**config.mk**
```make
export PLATFORM = asap7
export DESIGN_NAME = des_sbox_bank
export DESIGN_NICKNAME = d
export VERILOG_FILES = /design/src/rtl/des_sbox_bank.sv
export SDC_FILE = /design/constraint.sdc
export NUM_CORES = 1
export LEC_CHECK = 0
export BUFFER_PORTS_ARGS = -buffer_cell BUFx2_ASAP7_75t_R
export CAP_MARGIN = 20
export CORE_AREA = 1 1 25.1 25.3
export CORNER = WC
export CTS_CLUSTER_SIZE = 25
export DETAILED_ROUTE_END_ITERATION = 10
export DIE_AREA = 0 0 26.1 26.3
export GPL_ROUTABILITY_DRIVEN = 0
export PLACE_DENSITY_LB_ADDON = 0.08
export REMOVE_ABC_BUFFERS = 1
export SYNTH_ARGS = -nofsm -noshare
export SYNTH_HDL_FRONTEND = slang
export SYNTH_SLANG_ARGS = --single-unit
```
**constraint.sdc**
```tcl
# times in ps, capacitances in fF
create_clock -name clk -period 860 [get_ports clk]
set_clock_uncertainty 15 [all_clocks]
set_input_delay 0 -clock clk [delete_from_list [all_inputs] [get_ports clk]]
set_output_delay 0 -clock clk [all_outputs]
set_load 0.5 [all_outputs]
```
**src/rtl/des_sbox_bank.sv**
```systemverilog
// DES S-box lookup bank: one writable 64x4 S-box table shared by LANES
// parallel lookup lanes. A config port edits and reads back entries, and a
// restore sequence reloads the standard FIPS 46-3 table one entry per cycle.
//
// Handshakes: a transfer on either side happens on a rising edge where valid
// and ready are both high. in_ready does not depend on in_valid. Once
// out_valid is raised, out_valid and out_data hold until out_ready is seen.
module des_sbox_bank #(
  parameter int SBOX_ID = 0,
  parameter int LANES   = 1
) (
  input  logic                 clk,
  input  logic                 rst_n,
  input  logic                 in_valid,
  output logic                 in_ready,
  input  logic [6*LANES-1:0]   in_data,
  output logic                 out_valid,
  input  logic                 out_ready,
  output logic [4*LANES-1:0]   out_data,
  input  logic                 cfg_wr_en,
  input  logic                 cfg_rd_en,
  input  logic [2:0]           cfg_sbox_sel,
  input  logic [1:0]           cfg_row,
  input  logic [3:0]           cfg_col,
  input  logic [3:0]           cfg_wdata,
  output logic [3:0]           cfg_rdata,
  output logic                 cfg_rvalid,
  input  logic                 restore_req,
  output logic                 busy
);

  // Standard DES S-boxes S1..S8. Row 0 column 0 sits in the top nibble and
  // entries follow in row-major order (address = row*16 + col).
  localparam logic [255:0] SBOX_ROM [8] = '{
    256'hE4D12FB83A6C5907_0F74E2D1A6CB9538_41E8D62BFC973A50_FC8249175B3EA06D,
    256'hF18E6B34972DC05A_3D47F28EC01A69B5_0E7BA4D158C6932F_D8A13F42B67C05E9,
    256'hA09E63F51DC7B428_D709346A285ECBF1_D6498F30B12C5AE7_1AD069874FE3B52C,
    256'h7DE3069A1285BC4F_D8B56F03472C1AE9_A690CB7DF13E5284_3F06A1D8945BC72E,
    256'h2C417AB6853FD0E9_EB2C47D150FA3986_421BAD78F9C5630E_B8C71E2D6F09A453,
    256'hC1AF92680D34E75B_AF427C9561DE0B38_9EF528C3704A1DB6_432C95FABE17608D,
    256'h4B2EF08D3C975A61_D0B7491AE35C2F86_14BDC37EAF680592_6BD814A7950FE23C,
    256'hD2846FB1A93E50C7_1FD8A374C56B0E92_7B419CE206ADF358_21E74A8DFC90356B
  };
  localparam logic [255:0] DEF_TABLE = SBOX_ROM[SBOX_ID];
  localparam logic [2:0]   SEL_ID    = 3'(SBOX_ID);

  function automatic logic [3:0] def_entry(input logic [5:0] idx);
    return DEF_TABLE[8'd255 - {idx, 2'b00} -: 4];
  endfunction

  typedef enum logic {ST_IDLE, ST_RESTORE} state_t;

  state_t                state;
  logic [5:0]            restore_cnt;
  logic [3:0]            tbl [64];
  logic                  sel_match;
  logic [5:0]            cfg_addr;
  logic                  wr_ok;
  logic                  rd_ok;
  logic                  accept;
  logic [5:0]            lane_in;
  logic [4*LANES-1:0]    lookup_data;

  assign sel_match = (cfg_sbox_sel == SEL_ID);
  assign cfg_addr  = {cfg_row, cfg_col};
  assign busy      = (state == ST_RESTORE);
  assign wr_ok     = cfg_wr_en && sel_match && !busy;
  assign rd_ok     = cfg_rd_en && sel_match && !busy;
  assign in_ready  = !busy && (!out_valid || out_ready);
  assign accept    = in_valid && in_ready;

  // Per-lane table read: row = {d[5], d[0]}, column = d[4:1].
  always_comb begin
    lane_in     = '0;
    lookup_data = '0;
    for (int k = 0; k < LANES; k++) begin
      lane_in = in_data[6*k +: 6];
      lookup_data[4*k +: 4] = tbl[{lane_in[5], lane_in[0], lane_in[4:1]}];
    end
  end

  // Restore sequencer: walks the counter over all 64 entries, then idles.
  always_ff @(posedge clk) begin
    if (!rst_n) begin
      state       <= ST_IDLE;
      restore_cnt <= '0;
    end else begin
      case (state)
        ST_IDLE: begin
          restore_cnt <= '0;
          if (restore_req) state <= ST_RESTORE;
        end
        ST_RESTORE: begin
          restore_cnt <= restore_cnt + 6'd1;
          if (restore_cnt == 6'd63) state <= ST_IDLE;
        end
        default: state <= ST_IDLE;
      endcase
    end
  end

  // Table storage: full default load on reset, one entry per restore cycle,
  // otherwise config writes. Writes are blocked while restoring.
  always_ff @(posedge clk) begin
    if (!rst_n) begin
      for (int i = 0; i < 64; i++) tbl[i] <= def_entry(6'(i));
    end else if (busy) begin
      tbl[restore_cnt] <= def_entry(restore_cnt);
    end else if (wr_ok) begin
      tbl[cfg_addr] <= cfg_wdata;
    end
  end

  // Result register: load on accept, clear on drain, hold while stalled.
  always_ff @(posedge clk) begin
    if (!rst_n) begin
      out_valid <= 1'b0;
      out_data  <= '0;
    end else if (accept) begin
      out_valid <= 1'b1;
      out_data  <= lookup_data;
    end else if (out_ready) begin
      out_valid <= 1'b0;
    end
  end

  // Config readback: one-cycle valid pulse, data holds between reads.
  always_ff @(posedge clk) begin
    if (!rst_n) begin
      cfg_rvalid <= 1'b0;
      cfg_rdata  <= '0;
    end else begin
      cfg_rvalid <= rd_ok;
      if (rd_ok) cfg_rdata <= tbl[cfg_addr];
    end
  end

endmodule

```
==> results.rst <==
.. list-table::
   :header-rows: 1

   * - Metric
     - Value
   * - DRC viols
     - 0
   * - Number of buffer cells added on primary ports
     - 37
   * - Worst ir drop on vdd
     - 0.001156 V
   * - Fraction of layout instances using a drive strength above 1
     - 27.80%
   * - Synth Area per Inst
     - 0.1160 µm²
   * - Setup crit end kind
     - flop
   * - Number of nets with antenna violations after detailed routing
     - 0
   * - Part of the cycle the worst path needs
     - 83.14%
   * - Crit path setup slack, layout
     - 145.0 ps
   * - Via density
     - 9.236
   * - Number of violations reported at the end of detailed-routing iteration 0
     - 641
   * - Time the final worst path needs with I/O delays and setup
     - 715.0 ps
   * - Register area share after synthesis
     - 30.78%
   * - Setup TNS
     - 0 ps
   * - Cts repair resizes
     - 0
   * - Setup repair bufs after CTS
     - 0
   * - Initial Util
     - 44.78%
   * - Total of hold buffers inserted after clock tree synthesis
     - 36
   * - Power Dens Cells
     - 2452 mW/mm²
   * - Final count of negative-setup-slack endpoints
     - 0
   * - Clock tree from TritonCTS
     - built
   * - Number of sinks handled by clock tree synthesis
     - 273
   * - Crit path launch type
     - flop
   * - Number of vias after detailed routing
     - 21,880
   * - Site Rows
     - 89
   * - Tightest slew margin relative to the limit
     - 14.81%
   * - Wirelength per Cell
     - 3.490 µm
   * - # IOs
     - 38
   * - Global-route wire length before repair
     - 11.65 mm
   * - Worst-path fanout max
     - 24
   * - Count of mapped cells out of synthesis
     - 2,230
   * - Static leakage
     - 3.302 µW
   * - Seq cells post-synth
     - 273
   * - Number of warnings issued by yosys
     - 1
   * - Root buf cell
     - BUFx8_ASAP7_75t_R
   * - Status
     - finished, final reports clean
   * - Worst path required time
     - 959 ps
   * - Number of antenna diodes
     - 0
   * - Cell area after synthesis
     - 258.6 µm²
   * - Setup repair after global routing missed its margin
     - false
   * - Vertical die dimension
     - 26.30 µm
   * - Data arrival time at the worst-slack endpoint
     - 814 ps
   * - Clock-pin slew on the worst setup and hold paths
     - 23 ps
   * - Final-layout fill cell count
     - 2,987
   * - Tightest Hold Check Type
     - primary input to flop
   * - Post-route total power
     - 650.4 µW
   * - Post-Route WL
     - 8.268 mm
   * - Number of failing hold endpoints at the final stage
     - 0
   * - Via count of the first global-routing pass
     - 18,070
   * - Residual overflow from global routing
     - 0
   * - Cell variety after synth
     - 40
   * - Die Outline Area
     - 686.4 µm²
   * - Hold slack final
     - 0.06886 ps
   * - Post-Place Worst Slack
     - 164.6 ps
   * - Maximum clock insertion buffer count
     - 3
   * - Layout Nets
     - 2,207
   * - Slew Limit Fails
     - 0
   * - Worst Max-Slew Pin Slew
     - 272.6 ps
   * - Max Cap Violations
     - 0
   * - H-tree depth
     - 1
   * - Area growth from synthesis to final layout
     - 2.582%
   * - CORE AREA
     - 577.4 µm²
   * - Detailed placement HPWL
     - 5.426 mm
   * - Achievable clock frequency
     - 1.399 GHz
   * - Total global routing track utilization
     - 13.94%
   * - Maximum number of pins on one net before global-route repair
     - 77
   * - Die width
     - 26.10 µm
   * - Source-to-sink clock delay at the later pin of the worst-skew pair
     - 129 ps
   * - Router iterations before antenna repair
     - 4
   * - Number of CTS-inserted buffers
     - 19
   * - Kind of critical path
     - flop to flop
==> where the power goes <==
part	total [µW]	leakage [µW]	switching [µW]	internal, µW
clock network	253	0.160	113	140
logic	97.5	2.35	57.6	37.6
registers	300	0.793	1.05	298
==> critical path: stages (launching register included) <==
cell                  delay (ps)
DFFHQNx1_ASAP7_75t_R         157
INVx1_ASAP7_75t_R             99
OA211x2_ASAP7_75t_R           91
OR4x1_ASAP7_75t_R             58
OA211x2_ASAP7_75t_R           59
AO21x2_ASAP7_75t_R           100
BUFx3_ASAP7_75t_R             74
AO21x1_ASAP7_75t_R            40
==> layout make-up <==
cell class	count	area [µm²]	area share [%]
inverters	232	10.28	3.875
flip-flops and latches	273	79.61	30.01
clock buffers	27	7.261	2.737
multi-input cells	1537	153.0	57.68
clock inverters	4	0.2916	0.1099
well taps	178	5.190	1.957
repair buffers	118	9.637	3.633
==> registers in the layout, indices dropped and copies added (netlist names) <==
| register | flops |
|---|---|
| busy | 1 |
| cfg_rvalid | 1 |
| out_valid | 1 |
| cfg_rdata | 4 |
| tbl | 256 |
| out_data | 4 |
| restore_cnt | 6 |
==> worst paths after layout <==
check,slack (ps),cells past startpoint,end,start
setup / recovery,145,7,tbl[4][2],restore_cnt[3]
hold / removal,0.07,4,tbl[34][2],cfg_wdata[2]
setup reg to reg,145,7,tbl[4][2],restore_cnt[3]
hold reg to reg,91,2,tbl[34][3],tbl[34][3]
==> placed cells by master, fill, tap and decap left out, types with 11 or more instances in the layout <==
master / n
AND3x1_ASAP7_75t_R: 321
DFFHQNx1_ASAP7_75t_R: 273
OA211x2_ASAP7_75t_R: 258
NAND2x1_ASAP7_75t_R: 254
INVx1_ASAP7_75t_R: 223
AO21x1_ASAP7_75t_R: 171
AOI21x1_ASAP7_75t_R: 132
BUFx2_ASAP7_75t_R: 93
OR4x1_ASAP7_75t_R: 71
AND2x2_ASAP7_75t_R: 65
OA21x2_ASAP7_75t_R: 64
OR3x1_ASAP7_75t_R: 48
OR2x2_ASAP7_75t_R: 34
NOR2x1_ASAP7_75t_R: 21
AOI211x1_ASAP7_75t_R: 19
BUFx16f_ASAP7_75t_R: 16
BUFx3_ASAP7_75t_R: 11
==> metal layers <==
layer	GRT usage [%]	wire length, µm	vias up
M1	-	-	7742
M4	3.233	900	111
M2	34.01	3147	12360
M3	28.48	4069	1666
M6	0	0	0
M5	1.799	150	2
M7	0	0	-
==> per-stage QoR <==
step,cells,cell area [µm²],util (%)
2_1_floorplan,2042,242.9,-
5_1_grt,2369,265.3,45.94
3_3_place_gp,2302,255.1,44.18
6_report,2369,265.3,45.94
4_1_cts,2369,265.3,45.94
3_5_place_dp,2302,255.1,44.18
==> synthesized netlist by cell type <==
master,count,area (µm²)
NAND3x1_ASAP7_75t_R,6,0.9623
AO33x2_ASAP7_75t_R,1,0.1458
AO22x1_ASAP7_75t_R,6,0.7873
OR2x2_ASAP7_75t_R,34,2.974
OR4x1_ASAP7_75t_R,71,7.246
AND4x2_ASAP7_75t_R,1,0.1166
MAJx2_ASAP7_75t_R,3,0.3937
AND3x1_ASAP7_75t_R,321,28.08
AO21x2_ASAP7_75t_R,4,0.4082
OAI21x1_ASAP7_75t_R,4,0.4666
OR3x1_ASAP7_75t_R,48,4.199
OAI22x1_ASAP7_75t_R,2,0.2916
BUFx4f_ASAP7_75t_R,6,0.6998
AOI21x1_ASAP7_75t_R,132,15.40
DFFHQNx1_ASAP7_75t_R,273,79.61
BUFx2_ASAP7_75t_R,124,9.040
AND5x1_ASAP7_75t_R,7,0.8165
AO222x2_ASAP7_75t_R,1,0.1750
XNOR2x2_ASAP7_75t_R,4,0.6415
OR5x1_ASAP7_75t_R,2,0.2333
OA211x2_ASAP7_75t_R,258,30.09
AND4x1_ASAP7_75t_R,9,0.9185
NAND2x1_ASAP7_75t_R,254,22.22
OA22x2_ASAP7_75t_R,1,0.1458
AOI211x1_ASAP7_75t_R,19,3.324
AO32x1_ASAP7_75t_R,2,0.2333
NAND2x2_ASAP7_75t_R,7,1.021
BUFx6f_ASAP7_75t_R,16,2.333
AOI22x1_ASAP7_75t_R,1,0.1458
XOR2x2_ASAP7_75t_R,2,0.3208
AO21x1_ASAP7_75t_R,172,15.05
AND2x4_ASAP7_75t_R,4,0.5832
AO221x1_ASAP7_75t_R,10,1.458
BUFx3_ASAP7_75t_R,42,3.674
NOR2x1_ASAP7_75t_R,21,1.837
AND3x2_ASAP7_75t_R,1,0.1021
INVx2_ASAP7_75t_R,7,0.4082
INVx1_ASAP7_75t_R,225,9.842
AND2x2_ASAP7_75t_R,65,5.686
OA21x2_ASAP7_75t_R,64,6.532
==> kinds of logic (layout without fill, tap and decap cells) <==
logic type	count (synthesis)	count (layout)	share of synthesized area (%)
simple gates	851	851	29.77
compound gates	677	677	28.87
buf+inv	420	381	10.05
flops	273	273	30.78
xor+xnor	6	6	0.3721
fa+ha+maj	3	3	0.1522
Note: power is estimated with default switching activity, not from simulation.
